This design was run with modified .lib files in place of the original ASAP7 PDK's. Gate delays, capacitances and power were changed (see the excerpt below), so these are not the results of the original ASAP7. The PDK's .lef, .gds and wire RC files are unchanged.

## config.mk

```make
export PLATFORM = asap7
export DESIGN_NAME = serial_adder_flat
export DESIGN_NICKNAME = d
export VERILOG_FILES = /design/src/rtl/serial_adder_if.sv /design/src/rtl/serial_adder.sv /design/src/flat_wrapper.sv
export SDC_FILE = /design/constraint.sdc
export NUM_CORES = 1
export LEC_CHECK = 0
export BC_NLDM_LIB_FILES = /design/modified/asap7sc7p5t_AO_RVT_FF_nldm_211120.lib /design/modified/asap7sc7p5t_INVBUF_RVT_FF_nldm_220122.lib /design/modified/asap7sc7p5t_OA_RVT_FF_nldm_211120.lib /design/modified/asap7sc7p5t_SIMPLE_RVT_FF_nldm_211120.lib /design/modified/asap7sc7p5t_SEQ_RVT_FF_nldm_220123.lib
export CAP_MARGIN = 20
export CELL_PAD_IN_SITES_DETAIL_PLACEMENT = 1
export CELL_PAD_IN_SITES_GLOBAL_PLACEMENT = 1
export CORE_UTILIZATION = 54
export CORNER = BC
export DETAILED_ROUTE_END_ITERATION = 10
export DONT_BUFFER_PORTS = 1
export PLACE_DENSITY = 0.94
export SLEW_MARGIN = 15
export SYNTH_ARGS = -nofsm -noshare
export SYNTH_HDL_FRONTEND = slang
export SYNTH_SLANG_ARGS = --single-unit
```

## constraint.sdc

```tcl
# times in ps, capacitances in fF
create_clock -name clk -period 280 [get_ports clk]
set_input_delay 42 -clock clk [delete_from_list [all_inputs] [get_ports clk]]
set_output_delay 42 -clock clk [all_outputs]
set_load 1 [all_outputs]
```

## src/rtl/serial_adder_if.sv

```systemverilog
// Operand/result handshake bundle for the bit-serial adder.
interface serial_adder_if #(
  parameter int unsigned WIDTH = 8
);
  logic             in_valid;
  logic             in_ready;
  logic [WIDTH-1:0] a;
  logic [WIDTH-1:0] b;
  logic             ci;
  logic             out_valid;
  logic             out_ready;
  logic [WIDTH-1:0] sum;
  logic             co;
  logic             ovf;

  // Producer/consumer side (drives operands, accepts results)
  modport master (
    output in_valid, a, b, ci, out_ready,
    input  in_ready, out_valid, sum, co, ovf
  );

  // Adder side
  modport slave (
    input  in_valid, a, b, ci, out_ready,
    output in_ready, out_valid, sum, co, ovf
  );
endinterface

```

## src/rtl/serial_adder.sv

```systemverilog
// Bit-serial adder: one full-add per clock, LSB first, WIDTH cycles per
// operand set, with valid/ready handshakes on both the operand and result side.
module serial_adder #(
  parameter int unsigned WIDTH = 8
) (
  input  logic           clk,
  input  logic           rst,
  serial_adder_if.slave  bus
);

  localparam int unsigned CNT_W = (WIDTH > 2) ? $clog2(WIDTH) : 1;
  localparam logic [CNT_W-1:0] CNT_PEN  = CNT_W'(WIDTH - 2);
  localparam logic [CNT_W-1:0] CNT_LAST = CNT_W'(WIDTH - 1);

  typedef enum logic [1:0] {
    IDLE = 2'd0,
    RUN  = 2'd1,
    DONE = 2'd2
  } state_t;

  state_t           state_q, state_d;
  logic [WIDTH-1:0] a_q, a_d;
  logic [WIDTH-1:0] b_q, b_d;
  logic             c_q, c_d;
  logic [CNT_W-1:0] cnt_q, cnt_d;
  logic [WIDTH-1:0] sum_q, sum_d;
  logic             co_q, co_d;
  logic             ovf_q, ovf_d;
  logic             cmsb_q, cmsb_d;
  logic             fa_s, fa_c;

  // State register
  always_ff @(posedge clk or posedge rst) begin
    if (rst) state_q <= IDLE;
    else     state_q <= state_d;
  end

  // Next-state logic
  always_comb begin
    state_d = state_q;
    unique case (state_q)
      IDLE:    if (bus.in_valid)        state_d = RUN;
      RUN:     if (cnt_q == CNT_LAST)   state_d = DONE;
      DONE:    if (bus.out_ready)       state_d = IDLE;
      default:                          state_d = IDLE;
    endcase
  end

  // Output logic
  always_comb begin
    bus.in_ready  = (state_q == IDLE);
    bus.out_valid = (state_q == DONE);
    bus.sum       = sum_q;
    bus.co        = co_q;
    bus.ovf       = ovf_q;
  end

  // Datapath next-state: capture in IDLE, one full-add and shift per RUN cycle
  always_comb begin
    a_d    = a_q;
    b_d    = b_q;
    c_d    = c_q;
    cnt_d  = cnt_q;
    sum_d  = sum_q;
    co_d   = co_q;
    ovf_d  = ovf_q;
    cmsb_d = cmsb_q;
    fa_s   = a_q[0] ^ b_q[0] ^ c_q;
    fa_c   = (a_q[0] & b_q[0]) | ((a_q[0] ^ b_q[0]) & c_q);
    unique case (state_q)
      IDLE: begin
        if (bus.in_valid) begin
          a_d   = bus.a;
          b_d   = bus.b;
          c_d   = bus.ci;
          cnt_d = '0;
        end
      end
      RUN: begin
        a_d   = {1'b0, a_q[WIDTH-1:1]};
        b_d   = {1'b0, b_q[WIDTH-1:1]};
        sum_d = {fa_s, sum_q[WIDTH-1:1]};
        c_d   = fa_c;
        cnt_d = cnt_q + 1'b1;
        // carry produced by bit WIDTH-2 is the carry into the MSB
        if (cnt_q == CNT_PEN) cmsb_d = fa_c;
        if (cnt_q == CNT_LAST) begin
          co_d  = fa_c;
          ovf_d = cmsb_q ^ fa_c;
        end
      end
      default: ;
    endcase
  end

  // Datapath registers
  always_ff @(posedge clk or posedge rst) begin
    if (rst) begin
      a_q    <= '0;
      b_q    <= '0;
      c_q    <= 1'b0;
      cnt_q  <= '0;
      sum_q  <= '0;
      co_q   <= 1'b0;
      ovf_q  <= 1'b0;
      cmsb_q <= 1'b0;
    end else begin
      a_q    <= a_d;
      b_q    <= b_d;
      c_q    <= c_d;
      cnt_q  <= cnt_d;
      sum_q  <= sum_d;
      co_q   <= co_d;
      ovf_q  <= ovf_d;
      cmsb_q <= cmsb_d;
    end
  end

endmodule

```

## src/flat_wrapper.sv

```systemverilog
// flat-port wrapper written by rule: the top's interface ports become plain ports
module serial_adder_flat 
#(
  parameter int unsigned WIDTH = 8
)
  (clk, rst, bus_in_valid, bus_a, bus_b, bus_ci, bus_out_ready, bus_in_ready, bus_out_valid, bus_sum, bus_co, bus_ovf);
  serial_adder_if #(.WIDTH(WIDTH)) bus_i ();
  input  logic clk;
  input  logic rst;
  input wire logic [$bits(bus_i.in_valid)-1:0] bus_in_valid;
  input wire logic [$bits(bus_i.a)-1:0] bus_a;
  input wire logic [$bits(bus_i.b)-1:0] bus_b;
  input wire logic [$bits(bus_i.ci)-1:0] bus_ci;
  input wire logic [$bits(bus_i.out_ready)-1:0] bus_out_ready;
  output wire logic [$bits(bus_i.in_ready)-1:0] bus_in_ready;
  output wire logic [$bits(bus_i.out_valid)-1:0] bus_out_valid;
  output wire logic [$bits(bus_i.sum)-1:0] bus_sum;
  output wire logic [$bits(bus_i.co)-1:0] bus_co;
  output wire logic [$bits(bus_i.ovf)-1:0] bus_ovf;
  assign bus_i.in_valid = bus_in_valid;
  assign bus_i.a = bus_a;
  assign bus_i.b = bus_b;
  assign bus_i.ci = bus_ci;
  assign bus_i.out_ready = bus_out_ready;
  assign bus_in_ready = bus_i.in_ready;
  assign bus_out_valid = bus_i.out_valid;
  assign bus_sum = bus_i.sum;
  assign bus_co = bus_i.co;
  assign bus_ovf = bus_i.ovf;
  serial_adder #(.WIDTH(WIDTH)) u_core (.clk(clk), .rst(rst), .bus(bus_i));
endmodule
```

## asap7_excerpts/config.mk

```make
# Excerpt of asap7/config.mk
# The design's config.mk overrides what is set with ?=.
export DONT_USE_CELLS          = *x1p*_ASAP7* *xp*_ASAP7*
export DONT_USE_CELLS          += SDF* ICG*
export PLACE_DENSITY ?= 0.60
export MIN_ROUTING_LAYER       ?= M2
export MIN_CLK_ROUTING_LAYER   ?= M4
export MAX_ROUTING_LAYER       ?= M7
```

## asap7_excerpts/tech.lef

```lef
# Excerpt of asap7/lef/asap7_tech_1x_201209.lef
LAYER M1
  TYPE ROUTING ;
  DIRECTION VERTICAL ;
  PITCH 0.036 ;
  WIDTH 0.018 ;
END M1
LAYER M2
  TYPE ROUTING ;
  DIRECTION HORIZONTAL ;
  WIDTH 0.018 ;
  PITCH 0.045 0.036 ;
END M2
LAYER M3
  TYPE ROUTING ;
  DIRECTION VERTICAL ;
  PITCH 0.036 ;
  WIDTH 0.018 ;
END M3
LAYER M4
  TYPE ROUTING ;
  DIRECTION HORIZONTAL ;
  PITCH 0.048 ;
  WIDTH 0.024 ;
END M4
LAYER M5
  TYPE ROUTING ;
  DIRECTION VERTICAL ;
  PITCH 0.048 ;
  WIDTH 0.024 ;
END M5
LAYER M6
  TYPE ROUTING ;
  DIRECTION HORIZONTAL ;
  PITCH 0.064 ;
  WIDTH 0.032 ;
END M6
LAYER M7
  TYPE ROUTING ;
  DIRECTION VERTICAL ;
  PITCH 0.064 ;
  WIDTH 0.032 ;
  TYPE ROUTING ;
  DIRECTION VERTICAL ;
END M7
# Excerpt of asap7/lef/asap7sc7p5t_28_R_1x_220121a.lef
SITE asap7sc7p5t
  CLASS CORE ;
  SIZE 0.054 BY 0.270 ;
END asap7sc7p5t
```

## asap7_excerpts/setRC.tcl

```tcl
# Excerpt of asap7/setRC.tcl
# kohm/um and fF/um, for estimates until the routed wires are extracted.
set_layer_rc -layer M2 -resistance 4.62311E-02 -capacitance 1.84542E-01
set_layer_rc -layer M3 -resistance 3.63251E-02 -capacitance 1.53955E-01
set_layer_rc -layer M4 -resistance 2.03083E-02 -capacitance 1.89434E-01
set_layer_rc -layer M5 -resistance 1.93005E-02 -capacitance 1.71593E-01
set_layer_rc -layer M6 -resistance 1.18619E-02 -capacitance 1.76146E-01
set_layer_rc -layer M7 -resistance 1.25311E-02 -capacitance 1.47030E-01
set_wire_rc -signal -resistance 3.23151E-02 -capacitance 1.73323E-01
set_wire_rc -clock -resistance 5.13971E-02 -capacitance 1.44549E-01
```

## asap7_excerpts/modified/cells.lib

```liberty
/* modified .lib (not the original values) */
/* Excerpt of the modified library that the flow read. It holds, for a selection of cell families,
   the type with the most instances after synthesis of run 1. It also covers part of the worst setup
   path after synthesis of run 1. Some of that path's arcs have their delay table, with only the
   index points near the path's slews and loads. Of an arc's conditions, only those that set its
   delay on the path are kept. The other tables are samples, cut to their first index points. Units
   and nominal conditions, the same in each file, are given once. Everything else is left out. */
/* /design/modified/asap7sc7p5t_AO_RVT_FF_nldm_211120.lib (modified) */
library (asap7sc7p5t_AO_RVT_FF_nldm_211120) {
  delay_model : table_lookup;
  capacitive_load_unit (1,ff);
  leakage_power_unit : "1pW";
  time_unit : "1ps";
  voltage_unit : "1V";
  nom_voltage : 0.77;
  lu_table_template (delay_template_7x7_x1) {
    variable_1 : input_net_transition;
    variable_2 : total_output_net_capacitance;
  }
  power_lut_template (power_template_7x7_x1) {
    variable_1 : input_transition_time;
    variable_2 : total_output_net_capacitance;
  }
  cell (AOI21x1_ASAP7_75t_R) {
    area : 0.11664;
    leakage_power () {
      value : 180.975;
    }
    pin (Y) {
      direction : output;
      function : "(!A1 * !B) + (!A2 * !B)";
      timing () {
        related_pin : "B";
        timing_sense : negative_unate;
        timing_type : combinational;
        when : "(A1 * !A2)";
        cell_rise (delay_template_7x7_x1) {
          index_1 ("5, 10");
          index_2 ("0.36, 0.72");
          values ( \
            "6.31895, 7.27128", \
            "7.72803, 8.68281" \
          );
        }
      }
      internal_power () {
        related_pin : "B";
        when : "(!A1 * !A2)";
        rise_power (power_template_7x7_x1) {
          index_1 ("5, 10");
          index_2 ("0.36, 0.72, 1.44");
          values ( \
            "0.418992, 0.425161, 0.431572", \
            "0.411941, 0.415363, 0.4214" \
          );
        }
      }
    }
    pin (A1) {
      direction : input;
      capacitance : 1.09102;
      rise_capacitance : 1.07649;
      fall_capacitance : 1.09102;
    }
    pin (A2) {
      direction : input;
      capacitance : 0.958998;
      rise_capacitance : 0.958179;
      fall_capacitance : 0.958998;
    }
    pin (B) {
      direction : input;
      capacitance : 1.09263;
      rise_capacitance : 1.09263;
      fall_capacitance : 1.09043;
    }
  }
}
/* /design/modified/asap7sc7p5t_INVBUF_RVT_FF_nldm_220122.lib (modified) */
library (asap7sc7p5t_INVBUF_RVT_FF_nldm_211120) {
  lu_table_template (delay_template_7x7_x1) {
    variable_1 : input_net_transition;
    variable_2 : total_output_net_capacitance;
  }
  cell (BUFx12f_ASAP7_75t_R) {
    area : 0.26244;
    pin (Y) {
      direction : output;
      function : "A";
      timing () {
        related_pin : "A";
        timing_sense : positive_unate;
        timing_type : combinational;
        cell_rise (delay_template_7x7_x1) {
          index_1 ("10, 20, 40, 80");
          index_2 ("5.76, 11.52");
          values ( \
            "19.1377, 21.8094", \
            "22.7208, 25.4232", \
            "27.6312, 30.3785", \
            "33.9598, 36.8535" \
          );
        }
        cell_fall (delay_template_7x7_x1) {
          index_1 ("5, 10, 20");
          index_2 ("5.76, 11.52");
          values ( \
            "17.6429, 20.1584", \
            "19.9509, 22.4683", \
            "24.2852, 26.822" \
          );
        }
      }
    }
    pin (A) {
      direction : input;
      capacitance : 2.10742;
      rise_capacitance : 2.10742;
      fall_capacitance : 2.1035;
    }
  }
  cell (BUFx6f_ASAP7_75t_R) {
    area : 0.1458;
    leakage_power () {
      value : 550.562;
    }
    pin (Y) {
      direction : output;
      function : "A";
    }
    pin (A) {
      direction : input;
      capacitance : 1.07986;
      rise_capacitance : 1.07986;
      fall_capacitance : 1.07699;
    }
  }
  cell (INVx1_ASAP7_75t_R) {
    area : 0.04374;
    leakage_power () {
      value : 80.562;
    }
    pin (Y) {
      direction : output;
      function : "!A";
    }
    pin (A) {
      direction : input;
      capacitance : 0.731576;
      rise_capacitance : 0.731535;
      fall_capacitance : 0.731576;
    }
  }
  cell (INVx8_ASAP7_75t_R) {
    area : 0.1458;
    pin (Y) {
      direction : output;
      function : "!A";
      timing () {
        related_pin : "A";
        timing_sense : negative_unate;
        timing_type : combinational;
        cell_fall (delay_template_7x7_x1) {
          index_1 ("10, 20");
          index_2 ("5.76, 11.52");
          values ( \
            "5.6422, 7.67005", \
            "7.0206, 9.65427" \
          );
        }
      }
    }
    pin (A) {
      direction : input;
      capacitance : 5.47989;
      rise_capacitance : 5.47989;
      fall_capacitance : 5.47627;
    }
  }
}
/* /design/modified/asap7sc7p5t_OA_RVT_FF_nldm_211120.lib (modified) */
library (asap7sc7p5t_OA_RVT_FF_nldm_211120) {
  lu_table_template (delay_template_7x7_x1) {
    variable_1 : input_net_transition;
    variable_2 : total_output_net_capacitance;
  }
  cell (OA211x2_ASAP7_75t_R) {
    area : 0.11664;
    leakage_power () {
      value : 156.015;
    }
    pin (Y) {
      direction : output;
      function : "(A1 * B * C) + (A2 * B * C)";
      timing () {
        related_pin : "B";
        timing_sense : positive_unate;
        timing_type : combinational;
        when : "(A1 * A2 * C)";
        cell_fall (delay_template_7x7_x1) {
          index_1 ("5, 10");
          index_2 ("1.44, 2.88");
          values ( \
            "20.7124, 23.0443", \
            "21.9951, 24.3244" \
          );
        }
      }
    }
    pin (A1) {
      direction : input;
      capacitance : 0.487049;
      rise_capacitance : 0.482975;
      fall_capacitance : 0.487049;
    }
    pin (A2) {
      direction : input;
      capacitance : 0.513377;
      rise_capacitance : 0.51306;
      fall_capacitance : 0.513377;
    }
    pin (B) {
      direction : input;
      capacitance : 0.393315;
      rise_capacitance : 0.393315;
      fall_capacitance : 0.387262;
    }
    pin (C) {
      direction : input;
      capacitance : 0.402535;
      rise_capacitance : 0.402535;
      fall_capacitance : 0.395228;
    }
  }
}
/* /design/modified/asap7sc7p5t_SIMPLE_RVT_FF_nldm_211120.lib (modified) */
library (asap7sc7p5t_SIMPLE_RVT_FF_nldm_250407) {
  lu_table_template (delay_template_7x7) {
    variable_1 : input_net_transition;
    variable_2 : total_output_net_capacitance;
  }
  power_lut_template (power_template_7x7) {
    variable_1 : input_transition_time;
    variable_2 : total_output_net_capacitance;
  }
  cell (AND2x2_ASAP7_75t_R) {
    area : 0.08748;
    cell_leakage_power : 164.501;
    leakage_power () {
      value : 164.501;
    }
    pin (Y) {
      direction : output;
      function : "(A * B)";
      timing () {
        related_pin : "A";
        timing_sense : positive_unate;
        timing_type : combinational;
        cell_rise (delay_template_7x7) {
          index_1 ("5, 10, 20");
          index_2 ("1.44, 2.88");
          values ( \
            "12.4608, 14.5945", \
            "13.2926, 15.4242", \
            "14.7769, 16.9198" \
          );
        }
      }
    }
    pin (A) {
      direction : input;
      capacitance : 0.492008;
      rise_capacitance : 0.492008;
      fall_capacitance : 0.482185;
    }
    pin (B) {
      direction : input;
      capacitance : 0.502;
      rise_capacitance : 0.501241;
      fall_capacitance : 0.502;
    }
  }
  cell (FAx1_ASAP7_75t_R) {
    area : 0.20412;
    cell_leakage_power : 186.15;
    leakage_power () {
      value : 186.15;
    }
    pin (CON) {
      direction : output;
      function : "(!A * !B) + (!A * !CI) + (!B * !CI)";
      timing () {
        related_pin : "A";
        timing_sense : negative_unate;
        timing_type : combinational;
        cell_rise (delay_template_7x7) {
          index_1 ("5, 10");
          index_2 ("0.72, 1.44, 2.88");
          values ( \
            "13.7652, 17.4695, 24.7966", \
            "15.0924, 18.8091, 26.1581" \
          );
        }
      }
    }
    pin (SN) {
      direction : output;
      function : "(A * B * !CI) + (A * !B * CI) + (!A * B * CI) + (!A * !B * !CI)";
    }
    pin (A) {
      direction : input;
      capacitance : 2.12501;
      rise_capacitance : 2.12501;
      fall_capacitance : 2.12306;
    }
    pin (B) {
      direction : input;
      capacitance : 2.33166;
      rise_capacitance : 2.32826;
      fall_capacitance : 2.33166;
    }
    pin (CI) {
      direction : input;
      capacitance : 1.71734;
      rise_capacitance : 1.715;
      fall_capacitance : 1.71734;
    }
  }
  cell (NAND2x1_ASAP7_75t_R) {
    area : 0.08748;
    cell_leakage_power : 125.599;
    leakage_power () {
      value : 125.599;
    }
    pin (Y) {
      direction : output;
      function : "(!A) + (!B)";
      timing () {
        related_pin : "A";
        timing_sense : negative_unate;
        timing_type : combinational;
        cell_rise (delay_template_7x7) {
          index_1 ("5, 10");
          index_2 ("0.72, 1.44");
          values ( \
            "6.5917, 8.29362", \
            "7.98488, 9.69697" \
          );
        }
      }
    }
    pin (A) {
      direction : input;
      capacitance : 1.01424;
      rise_capacitance : 1.01424;
      fall_capacitance : 0.982591;
    }
    pin (B) {
      direction : input;
      capacitance : 1.01572;
      rise_capacitance : 1.0142;
      fall_capacitance : 1.01572;
    }
  }
  cell (OR3x1_ASAP7_75t_R) {
    area : 0.08748;
    cell_leakage_power : 83.7277;
    leakage_power () {
      value : 83.7277;
    }
    pin (Y) {
      direction : output;
      function : "(A) + (B) + (C)";
      timing () {
        related_pin : "C";
        timing_sense : positive_unate;
        timing_type : combinational;
        cell_fall (delay_template_7x7) {
          index_1 ("5, 10");
          index_2 ("0.72, 1.44");
          values ( \
            "19.9456, 22.5384", \
            "20.8388, 23.4306" \
          );
        }
      }
      internal_power () {
        related_pin : "C";
        rise_power (power_template_7x7) {
          index_1 ("5, 10, 20");
          index_2 ("0.72, 1.44, 2.88");
          values ( \
            "0.481185, 0.496932, 0.509856", \
            "0.469206, 0.481728, 0.496559", \
            "0.45797, 0.469167, 0.482967" \
          );
        }
      }
    }
    pin (A) {
      direction : input;
      capacitance : 0.673306;
      rise_capacitance : 0.673306;
      fall_capacitance : 0.672041;
    }
    pin (B) {
      direction : input;
      capacitance : 0.631583;
      rise_capacitance : 0.619504;
      fall_capacitance : 0.631583;
    }
    pin (C) {
      direction : input;
      capacitance : 0.665656;
      rise_capacitance : 0.652158;
      fall_capacitance : 0.665656;
    }
  }
  cell (TIEHIx1_ASAP7_75t_R) {
    area : 0.04374;
    cell_leakage_power : 1.19349;
    leakage_power () {
      value : 1.19349;
    }
    pin (H) {
      direction : output;
      function : "1";
    }
  }
  cell (XOR2x2_ASAP7_75t_R) {
    area : 0.16038;
    cell_leakage_power : 365.91;
    leakage_power () {
      value : 365.91;
    }
    pin (Y) {
      direction : output;
      function : "(A * !B) + (!A * B)";
      timing () {
        related_pin : "A";
        timing_sense : non_unate;
        timing_type : combinational;
        cell_rise (delay_template_7x7) {
          index_1 ("5, 10");
          index_2 ("1.44, 2.88");
          values ( \
            "34.0328, 37.8417", \
            "36.1946, 40.0096" \
          );
        }
      }
    }
    pin (A) {
      direction : input;
      capacitance : 0.975909;
      rise_capacitance : 0.900345;
      fall_capacitance : 0.975909;
    }
    pin (B) {
      direction : input;
      capacitance : 1.06011;
      rise_capacitance : 1.06011;
      fall_capacitance : 1.0537;
    }
  }
}
/* /design/modified/asap7sc7p5t_SEQ_RVT_FF_nldm_220123.lib (modified) */
library (asap7sc7p5t_SEQ_RVT_FF_nldm_220123) {
  lu_table_template (delay_template_7x7) {
    variable_1 : input_net_transition;
    variable_2 : total_output_net_capacitance;
  }
  power_lut_template (passive_power_template_7x1) {
    variable_1 : input_transition_time;
  }
  cell (DFFASRHQNx1_ASAP7_75t_R) {
    area : 0.37908;
    leakage_power () {
      value : 432.823;
    }
    pin (QN) {
      direction : output;
      function : "IQN";
      timing () {
        related_pin : "CLK";
        timing_sense : non_unate;
        timing_type : rising_edge;
        cell_rise (delay_template_7x7) {
          index_1 ("5, 10, 20");
          index_2 ("1.44, 2.88");
          values ( \
            "48.571, 55.5665", \
            "50.4012, 57.4001", \
            "53.651, 60.6493" \
          );
        }
      }
    }
    pin (CLK) {
      direction : input;
      capacitance : 0.483026;
      rise_capacitance : 0.483026;
      fall_capacitance : 0.48284;
      internal_power () {
        when : "(!D * !RESETN * !SETN * !QN)";
        rise_power (passive_power_template_7x1) {
          index_1 ("5, 10");
          values ( \
            "0.444885, 0.438448" \
          );
        }
      }
    }
    pin (D) {
      direction : input;
      capacitance : 0.598492;
      rise_capacitance : 0.598492;
      fall_capacitance : 0.595691;
    }
    pin (RESETN) {
      direction : input;
      capacitance : 0.770793;
      rise_capacitance : 0.770793;
      fall_capacitance : 0.768291;
    }
    pin (SETN) {
      direction : input;
      capacitance : 1.11788;
      rise_capacitance : 1.11563;
      fall_capacitance : 1.11788;
    }
    ff (IQN,IQNN) {
      clear : "!SETN";
      clocked_on : "CLK";
      next_state : "!D";
      preset : "!RESETN";
    }
  }
}
```

Results with the modified .lib:
# The excerpt's cells in the synthesized netlist of run 1

Instances and area:

| library cell     | count | area of all instances (µm²) |
|---|---|---|
| INVx1            | 35    | 1.531 |
| DFFASRHQNx1      | 33    | 12.510 |
| OR3x1            | 23    | 2.012 |
| AOI21x1          | 16    | 1.866 |
| OA211x2          | 15    | 1.750 |
| BUFx6f           | 5     | 0.729 |
| NAND2x1          | 5     | 0.437 |
| BUFx12f          | 3     | 0.787 |
| AND2x2           | 3     | 0.262 |
| FAx1             | 1     | 0.204 |
| XOR2x2           | 1     | 0.160 |
| INVx8            | 1     | 0.146 |
| TIEHIx1          | 1     | 0.044 |
| other types (12) | 32    | 3.222 |
| all cells        | 174   | 25.661 |

# Slew, load and delay along the worst setup path after synthesis of run 1

No wires, ideal clock.

Path type: register -> register
Clock arrival at the launching flip-flop: 0.0 ps

Arcs:

| library cell | arc       | transitions  | input transition (ps) | output load (fF) | arc delay (ps) | output arrival (ps) |
|---|---|---|---|---|---|---|
| DFFASRHQNx1  | CLK to QN | rise to rise | 0.0                   | 2.11             | 50.0           | 50.0 |
| BUFx12f      | A to Y    | rise to rise | 27.1                  | 11.51            | 27.2           | 77.2 |
| INVx8        | A to Y    | rise to fall | 15.7                  | 6.87             | 6.9            | 84.0 |
| BUFx12f      | A to Y    | fall to fall | 8.0                   | 6.66             | 19.4           | 103.5 |
| OR3x1        | C to Y    | fall to fall | 10.0                  | 0.39             | 19.6           | 123.1 |
| OA211x2      | B to Y    | fall to fall | 7.6                   | 1.09             | 20.8           | 143.9 |
| AOI21x1      | B to Y    | fall to rise | 8.4                   | 0.60             | 7.9            | 151.8 |

Arrival time: 151.8 ps
Required time: 262.0 ps
Setup slack: 110.1 ps

Results with the modified .lib:
==> flow_summary.yaml, run 1 <==
run_status:
  run_status: "finished, final reports clean"
sta:
  finalWorstPathRequiredPeriod_ps: 247
  final_worst_path_period_share_pct: 88.3
  rsz_0062_raised_after_global_routing: "no"
  timing.clock.skew_ps: 4.34
  drv_slew: 0
  timing.setup.tns_ps: 0
  postLayoutSetupSlackWorst_ps: 32.7
  worst_slew_margin_rel_pct: 40.9
  final_hold_viol_count: 0
  timing.final.setup_violations: 0
  worst-slew-pin-transition_ps: 189
  max_freq_mhz: 4040
critical_path:
  reg2reg_depth: 3
  critical_path.max_fanout: 24
  critPathArrivalTime_ps: 205
  ff2ff_setup_slack_ps: 66
  cp_cell_sequence: "BUFx3, AND2x2"
  worstReg2RegStart: "u_core.state_q[1]$_DFFE_PP0P_"
  critPathCaptureType: "output pin"
  slowest_delay_ps: 69
  timing.critical_path.required_ps: 238
  worstReg2RegEnd: "u_core.a_q[7]$_DFFE_PP0P_"
  path_type_of_the_worst_setup_path: "reg -> out"
  crit_path_start_kind: "flip-flop"
  slowest_stage: "DFFASRHQNx1_ASAP7_75t_R"
yosys:
  ys.warnings.count: 1
  synth-main-ff-cell: "DFFASRHQNx1_ASAP7_75t_R"
  ys_ff_latch: 33
  seq_area_frac_synth_pct: 48.8
  yosysUniqueCellTypes: 25
  synth_area_leaders: "DFFASRHQNx1_ASAP7_75t_R, OR3x1_ASAP7_75t_R, AOI21x1_ASAP7_75t_R"
  synth.largest_area_cell: "DFFASRHQNx1_ASAP7_75t_R"
  synth.avg_cell_area_um2: 0.147
  synth_area_um2: 25.7
  synth_top_area_share_pct: 48.8
  synthCells: 174
  async_reset_ff_share_pct: 100
hold_path:
  min_path_type: "in -> reg"
  holdPathEnd: "u_core.state_q[0]$_DFFE_PP0P_"
  worstHoldPathCells: 2
  hold_path_startpoint: "bus_in_valid"
route:
  drc: 0
  drtPass1Iterations: 3
  detailedRoute.firstIterationViolations: 67
  dr_total_vias: 1760
  drt.antenna.violating_nets: 0
  routed_wirelength_um: 511
  via_per_inst: 6.38
  detail_route.wl_per_cell_um: 1.85
cells_and_area:
  num-nets-final: 247
  nFillCells: 347
  layout.cells.most_common_list: "INVx1_ASAP7_75t_R, DFFASRHQNx1_ASAP7_75t_R, TIEHIx1_ASAP7_75t_R"
  final_layout_size_suffix_gt1_share_pct: 30.1
  synth_to_layout_area_growth_pct: 13.2
  layout_commonest_cell: "INVx1_ASAP7_75t_R"
  final_cell_area_um2: 29.1
  multi_input_area_um2: 9.54
  n_antenna_cell: 0
  final-seq-area_um2: 12.5
clock_network:
  worst_setup_hold_path_clk_slew_ps: 30
  clock-sinks: 33
  h_tree_lvl_count: 2
  clock_insertion_delay_at_the_later_pin_of_the_skew_report_ps: 54
  tritoncts_clock_tree: "done"
  cts_made_buffers: 5
  cts.path.max_buffers: 2
  ctsResizeCount: 0
  cts_hold_buffers: 22
  clock_root_buffer: "BUFx2_ASAP7_75t_R"
  postCtsSetupRepairBufs: 0
floorplan:
  core_um2: 46.3
  floorplan.die.height_um: 8.89
  die-area_um2: 79.1
  top_level_ports: 33
  initial_utilization_pct: 55.4
  floorplan.die.width_um: 8.89
  placement_rows: 25
global_route:
  grt_overflow_total: 0
  grt_first_pass_wirelength_um: 849
  track_usage_pct: 8.70
  vias_in_the_first_global_route: 1753
  largest_net_degree_at_the_start_of_global_routing: 34
power_and_ir_drop:
  power_per_cell_area_nw_per_um2: 40200
  ir_drop_v: 0.00683
  power.static_leakage_uw: 0.0242
place:
  routabilityCongestion: 0.506
  place.port_buffers: 0
  hpwlAfterDp_um: 343
  place_worst_setup_slack_ps: 82.6
  detailed_place.area_um2: 26.8
run:
  maxCapViolations: 0
-- stage by stage --
stage / std cells / utilization, % / power (µW) / hold WS (ps)
finish: 276 / 62.8 / 1170 / 8.15
global placement: 246 / 57.9 / 1050 / 43.9
detailed placement: 246 / 57.9 / 1070 / 44.2
CTS: 276 / 62.8 / 1170 / 7.26
global route: 276 / 62.8 / 1210 / 4.81
floorplan: 206 / - / 1070 / 42.4
-- routing by layer --
| metal | part of all wire, % | wire length, µm | vias up | global-route usage, % |
|---|---|---|---|---|
| M1 | - | - | 641 | - |
| M2 | 33 | 170 | 971 | 18.1 |
| M3 | 54 | 274 | 117 | 18.4 |
| M4 | 8.8 | 45 | 31 | 2.96 |
| M5 | 4.1 | 21 | 0 | 2.88 |
| M6 | 0 | 0 | 0 | 0 |
| M7 | 0 | 0 | - | 0 |
-- critical path, delay by kind of cell (launching register included) --
family                 cells  cell delay (ps)
buffers and inverters      1               51
and+or+nand+nor            1               25
DFF                        1               69
-- cells in the mapped netlist (2+ instances only) --
cell type,count
INVx1_ASAP7_75t_R,35
DFFASRHQNx1_ASAP7_75t_R,33
OR3x1_ASAP7_75t_R,23
AOI21x1_ASAP7_75t_R,16
OA211x2_ASAP7_75t_R,15
OA21x2_ASAP7_75t_R,13
BUFx6f_ASAP7_75t_R,5
NAND2x1_ASAP7_75t_R,5
AND2x2_ASAP7_75t_R,3
AO21x1_ASAP7_75t_R,3
BUFx12f_ASAP7_75t_R,3
AND3x1_ASAP7_75t_R,2
AND4x1_ASAP7_75t_R,2
AO32x1_ASAP7_75t_R,2
BUFx3_ASAP7_75t_R,2
OR2x2_ASAP7_75t_R,2
OR4x1_ASAP7_75t_R,2
-- cell families after synthesis --
logic type | share of synthesized area, %
and+or+nand+nor | 14.1
buffers and inverters | 13.9
other | 0.170
DFF | 48.8
AOI/OAI and AO/OA | 21.6
xor gates and xnor gates | 0.625
adders and majority gates | 0.795
-- area by class of cell --
type	instances	share of cell area, %
clock buffer	7	2.06
sequential	33	43.1
timing repair buffer	23	5.82
multi-input combinational	92	32.8
clock inverter	1	0.201
tie	33	4.97
inverter	37	6.07
tap	50	5.02
-- power by group --
part / switching [µW] / total, µW / internal [µW]
Clock: 57.8 / 97.8 / 40.0
Sequential: 66.4 / 475 / 408
Combinational: 268 / 596 / 328
-- how the worst max path moves through the flow --
stage / slack, ps / start / end / cells after the start
after global routing: 25 / u_core.state_q[0]$_DFFE_PP0P_ / bus_in_ready / 2
after floorplan: 110 / u_core.state_q[1]$_DFFE_PP0P_ / u_core.c_q$_DFFE_PP0P_ / 6
after CTS: 36 / u_core.state_q[0]$_DFFE_PP0P_ / bus_in_ready / 2
after global placement: 88 / u_core.state_q[1]$_DFFE_PP0P_ / u_core.cnt_q[1]$_DFFE_PP0P_ / 3
final: 33 / u_core.state_q[0]$_DFFE_PP0P_ / bus_in_ready / 2
after detailed placement: 83 / u_core.state_q[1]$_DFFE_PP0P_ / u_core.cnt_q[1]$_DFFE_PP0P_ / 3
-- state kept, by name (all words and copies together), names as in the netlist --
| signal | flops |
|---|---|
| u_core.state_q | 2 |
| u_core.cmsb_q | 1 |
| u_core.bus.co | 1 |
| u_core.bus.ovf | 1 |
| u_core.cnt_q | 3 |
| u_core.c_q | 1 |
| u_core.bus.sum | 8 |
| u_core.a_q | 8 |
| u_core.b_q | 8 |
Power figures use the tool's default switching activity.
==> inputs of run 2 (changes only) <==
Settings changed: CTS_BUF_LIST set to BUFx16f_ASAP7_75t_R, MAX_ROUTING_LAYER set to M5.
Results with the modified .lib:
==> run 2 against run 1 <==
  * Final cell count down 6.5%
  * Critical path depth unchanged
  * Combinational power is essentially flat
  * Die area unchanged
  * Core utilization decreased by 0.47 points
  * Design area down 0.75%
  * Clock skew is 1.6 ps lower
  * First-iteration DRC count shrank 48%
  * Sequential cell count unchanged
  * Sequential power is essentially flat
  * Maximum frequency is 6.7% higher
==> flow_summary.yaml, run 2 (synthesis results as in run 1) <==
global_route:
  globalRoute.busiestLayer: "M3"
  grt_use_m2_pct: 18.3
  grt_util_m3_pct: 18.9
  vias_in_the_first_global_route: 1701
  largest_net_degree_at_the_start_of_global_routing: 34
  global_route.usage.m4_pct: 3.49
  grt_overflow_total: 0
  track_usage_pct: 11.6
  grt_first_pass_wirelength_um: 861
floorplan:
  floorplan.die.height_um: 8.89
  initial_utilization_pct: 55.4
  core_um2: 46.3
  die-area_um2: 79.1
  placement_rows: 25
  floorplan.die.width_um: 8.89
  top_level_ports: 33
power_and_ir_drop:
  netsw_uw: 412
  design_power_total_uw: 1300
  ir_drop_v: 0.00651
  seq_power_share_pct: 36.7
  internal-power_uw: 890
  clock_power_share_pct: 17.5
  power.share.combinational_pct: 45.8
  power.static_leakage_uw: 0.0251
  power_per_cell_area_nw_per_um2: 45200
  power.switching_fraction_pct: 31.6
cells_and_area:
  n_antenna_cell: 0
  layout_commonest_cell: "INVx1_ASAP7_75t_R"
  final-seq-area_um2: 12.5
  num-nets-final: 229
  final_cell_area_um2: 28.8
  synth_to_layout_area_growth_pct: 12.4
  final_layout_size_suffix_gt1_share_pct: 23.1
  multi_input_area_um2: 9.54
  layout.cells.most_common_list: "INVx1_ASAP7_75t_R, DFFASRHQNx1_ASAP7_75t_R, TIEHIx1_ASAP7_75t_R"
  nFillCells: 344
clock_network:
  ctsResizeCount: 0
  h_tree_lvl_count: 2
  tritoncts_clock_tree: "done"
  cts.path.max_buffers: 2
  clock_root_buffer: "BUFx16f_ASAP7_75t_R"
  clock-sinks: 33
  cts_made_buffers: 5
  worst_setup_hold_path_clk_slew_ps: 11
  clock_insertion_delay_at_the_later_pin_of_the_skew_report_ps: 44
route:
  dr_total_vias: 1735
  drc: 0
  detail_route.wl_per_cell_um: 2.07
  routed_wirelength_um: 534
  detailedRoute.firstIterationViolations: 35
  drt.antenna.violating_nets: 0
  drtPass1Iterations: 2
  via_per_inst: 6.72
sta:
  timing.setup.tns_ps: 0
  final_hold_viol_count: 0
  max_freq_mhz: 4320
  worst_slew_margin_rel_pct: 40.9
  rsz_0062_raised_after_global_routing: "no"
  timing.clock.skew_ps: 2.70
  finalWorstPathRequiredPeriod_ps: 232
  drv_slew: 0
  worst-slew-pin-transition_ps: 189
  final_worst_path_period_share_pct: 82.8
  fin_worst_hold_slack_ps: 5.69
  timing.final.setup_violations: 0
critical_path:
  worstReg2RegEnd: "u_core.b_q[7]$_DFFE_PP0P_"
  cp-startpoint: "u_core.state_q[0]$_DFFE_PP0P_"
  critPathArrivalTime_ps: 190
  ff2ff_setup_slack_ps: 66
  critPathCaptureType: "output pin"
  worstReg2RegStart: "u_core.state_q[1]$_DFFE_PP0P_"
  timing.critical_path.required_ps: 238
  reg2reg_depth: 3
  timing.critical_path.to: "bus_in_ready"
  critical_path.max_fanout: 24
  crit_path_start_kind: "flip-flop"
  path_type_of_the_worst_setup_path: "reg -> out"
place:
  detailed_place.area_um2: 26.8
  hpwlAfterDp_um: 350
  routabilityCongestion: 0.563
  place.port_buffers: 0
run_status:
  run_status: "finished, final reports clean"
hold_path:
  min_path_type: "in -> reg"
run:
  maxCapViolations: 0
run 2: per-layer routing:
layer | up-vias | wire length, µm
M1 | 605 | -
M2 | 959 | 182
M3 | 139 | 282
M4 | 32 | 46
M5 | 0 | 22
M6 | 0 | 0
M7 | - | 0
run 2: how the worst min path moves through the flow:
stage / start / to / slack [ps] / depth (start not counted)
finish: bus_a[6] / u_core.a_q[6]$_DFFE_PP0P_ / 6 / 3
global route: bus_a[6] / u_core.a_q[6]$_DFFE_PP0P_ / 5 / 3
CTS: bus_b[4] / u_core.b_q[4]$_DFFE_PP0P_ / 6 / 3
detailed placement: bus_out_ready / u_core.state_q[1]$_DFFE_PP0P_ / 44 / 2
global placement: u_core.b_q[6]$_DFFE_PP0P_ / u_core.b_q[6]$_DFFE_PP0P_ / 44 / 1
floorplan: u_core.b_q[3]$_DFFE_PP0P_ / u_core.b_q[3]$_DFFE_PP0P_ / 42 / 1
run 2: what timing repair did:
action / 4_1_cts / 5_1_grt
hold buffers: 4 / 0
setup buffers: 0 / 0
hold endpoints to repair: 3 / 0
run 2: per-stage QoR:
step	worst slack, ps	std cells	util, %
final	48.3	258	62.3
after global routing	44.0	258	62.3
after CTS	48.4	258	62.3
after detailed placement	83.5	246	57.9
after global placement	88.4	246	57.9
after floorplan	110	206	-
run 2: worst max-delay path, cell delays in order (launching register included):
cell and delay (ps):
DFFASRHQNx1_ASAP7_75t_R 65, BUFx3_ASAP7_75t_R 53, AND2x2_ASAP7_75t_R 25
run 2: power groups by stage:
stage | Combinational, µW | Clock, µW | Sequential, µW
5_1_grt | 624 | 234 | 483
6_report | 597 | 228 | 478
3_3_place_gp | 570 | 0 | 478
4_1_cts | 597 | 228 | 478
3_5_place_dp | 587 | 0 | 482
2_1_floorplan | 602 | 0 | 465
run 2: cell type report:
type | count | share of cell area, %
clock buffer | 5 | 5.56
clock inverter | 3 | 0.506
inverter | 37 | 6.12
multi-input combinational | 92 | 33.1
sequential | 33 | 43.4
tap | 50 | 5.06
tie | 33 | 5.01
timing repair buffer | 5 | 1.31
==> inputs of run 3 (changes only) <==
Settings changed: CORE_UTILIZATION 54 to 45, PLACE_DENSITY 0.94 to 0.85.
Clock period 280 ps to 210 ps, I/O delays scaled along.
Results with the modified .lib:
==> run 3 against run 2 <==
  * Combinational power increased by 36%
  * Critical endpoint is now bus_out_valid
  * Largest cell class unchanged
  * Global-route usage decreased by 2.6 points
  * Register-to-register slack got worse by 50 ps
  * Clock skew decreased by 0.72 ps
  * Final cell count increased by 9.3%
  * Highest routed layer unchanged
  * Clock-buffer cell count unchanged
  * Non-clock buffer count increased by 21
  * Total power increased by 33%
  * Sequential cell count unchanged
  * Wire length decreased by 9.2%
==> flow_summary.yaml, run 3 (synthesis results as in run 1) <==
place:
  hpwlAfterDp_um: 322
  routabilityCongestion: 0.548
  post-place-cells: 253
  place.port_buffers: 0
cells_and_area:
  n_antenna_cell: 0
  final_layout_size_suffix_gt1_share_pct: 29.8
  synth_to_layout_area_growth_pct: 19.1
  final_util_pct: 55.9
  layout_commonest_cell: "INVx1_ASAP7_75t_R"
  layout.cells.most_common_list: "INVx1_ASAP7_75t_R, DFFASRHQNx1_ASAP7_75t_R, TIEHIx1_ASAP7_75t_R"
  instances_no_fill: 282
  num-nets-final: 250
global_route:
  grt_overflow_total: 0
  track_usage_pct: 9.05
  vias_in_the_first_global_route: 1695
  grt_first_pass_wirelength_um: 788
  largest_net_degree_at_the_start_of_global_routing: 34
critical_path:
  critPathArrivalTime_ps: 164
  timing.critical_path.required_ps: 179
  critPathCaptureType: "output pin"
  critical-path-top-delay-family: "flip-flops"
  crit_path_start_kind: "flip-flop"
  slowest_delay_ps: 79
  critical_path.max_fanout: 24
  slowest_stage: "DFFASRHQNx1_ASAP7_75t_R"
  cp_cell_sequence: "INVx8, AND2x2"
  path_type_of_the_worst_setup_path: "reg -> out"
  timing.critical_path.buf_inv: 1
sta:
  worst_slew_margin_rel_pct: 67.0
  finalWorstPathRequiredPeriod_ps: 195
  rsz_0062_raised_after_global_routing: "no"
  drv_slew: 0
  final_hold_viol_count: 0
  timing.final.setup_violations: 0
  final_worst_path_period_share_pct: 92.9
  timing.setup.tns_ps: 0
  max_freq_mhz: 5120
  timing.clock.skew_ps: 1.98
  worst-slew-pin-transition_ps: 106
clock_network:
  tritoncts_clock_tree: "done"
  cts.path.max_buffers: 2
  worst_setup_hold_path_clk_slew_ps: 11
  h_tree_lvl_count: 2
  clock_insertion_delay_at_the_later_pin_of_the_skew_report_ps: 44
  ctsResizeCount: 0
  clock_root_buffer: "BUFx16f_ASAP7_75t_R"
  cts_made_buffers: 5
  clock-sinks: 33
route:
  drtPass1Iterations: 2
  routed_wirelength_um: 485
  wl_m3_um: 233
  max_layer_used: "M5"
  detailroute.wirelength.m4_um: 46
  dr_total_vias: 1766
  wirelength_m2_um: 180
  drt.antenna.violating_nets: 0
  via_per_inst: 6.26
  detailedRoute.firstIterationViolations: 45
  detail_route.wl_per_cell_um: 1.72
  drc: 0
floorplan:
  top_level_ports: 33
  initial_utilization_pct: 46.9
  floorplan.die.width_um: 9.55
  core_um2: 54.7
  placement_rows: 27
  floorplan.die.height_um: 9.55
  die-area_um2: 91.2
power_and_ir_drop:
  power_per_cell_area_nw_per_um2: 56700
  power.static_leakage_uw: 0.0278
  design_power_total_uw: 1730
  ir_drop_v: 0.0109
hold_path:
  min_path_type: "in -> async"
run:
  maxCapViolations: 0
run_status:
  run_status: "finished, final reports clean"
-- run 3: cell count changes in the layout (fill, tap and decap cells not counted) --
cell,delta
BUFx3_ASAP7_75t_R,+5
BUFx2_ASAP7_75t_R,+15
INVx2_ASAP7_75t_R,-1
BUFx6f_ASAP7_75t_R,+1
-- run 3: repair_timing --
action / in CTS / in global routing
hold endpoints to repair: 19 / 0
endpoints found under the setup margin: 0 / 1
setup buffers: 0 / 3
hold buffers: 19 / 0
-- run 3: cell type report --
type | instances | area [µm²]
Tie cell | 33 | 1.44
Clock buffer | 5 | 1.60
Timing Repair Buffer | 26 | 2.06
Multi-Input combinational cell | 92 | 9.54
Tap cell | 54 | 1.57
Clock inverter | 2 | 0.0875
Inverter | 37 | 1.76
Sequential cell | 33 | 12.5
Fill cell | 378 | 24.1
-- run 3: where the power goes --
| part | internal, µW | switching, µW |
|---|---|---|
| Combinational | 453 | 357 |
| Sequential | 548 | 80.3 |
| Clock | 205 | 90.7 |
| Total | 1210 | 528 |
-- run 3: metal layers --
metal | global-route usage, % | vias up
M3 | 13.5 | 106
M2 | 15.3 | 986
M7 | - | -
M4 | 2.57 | 28
M6 | - | 0
M1 | - | 646
M5 | 2.64 | 0
-- run 3: metrics by stage --
step / setup slack, ps / hold WS (ps) / cell area [µm²]
floorplan: 40.1 / 32.8 / 27.1
global route: 8.97 / 4.16 / 30.6
global placement: 29.0 / 34.0 / 27.2
finish: 14.8 / 4.74 / 30.6
CTS: 0.603 / 4.53 / 30.3
detailed placement: 28.4 / 33.6 / 27.2
-- run 3: final timing paths --
check,from,endpoint,slack (ps),cells after the start
setup reg to reg,u_core.state_q[1]$_DFFE_PP0P_,u_core.cnt_q[2]$_DFFE_PP0P_,16,4
max in group asynchronous,rst,u_core.a_q[5]$_DFFE_PP0P_,177,2
hold / removal,rst,u_core.bus.co$_DFFE_PP0P_,5,2
setup / recovery,u_core.state_q[1]$_DFFE_PP0P_,bus_out_valid,15,2
hold reg to reg,u_core.b_q[4]$_DFFE_PP0P_,u_core.b_q[4]$_DFFE_PP0P_,44,1
min in group clk,bus_out_ready,u_core.state_q[1]$_DFFE_PP0P_,5,3
-- run 3: worst register-to-register path: stages, from the launching register on --
cell,delay [ps]
DFFASRHQNx1_ASAP7_75t_R,79
BUFx3_ASAP7_75t_R,38
OAI21x1_ASAP7_75t_R,9
BUFx3_ASAP7_75t_R,34
AO21x1_ASAP7_75t_R,19
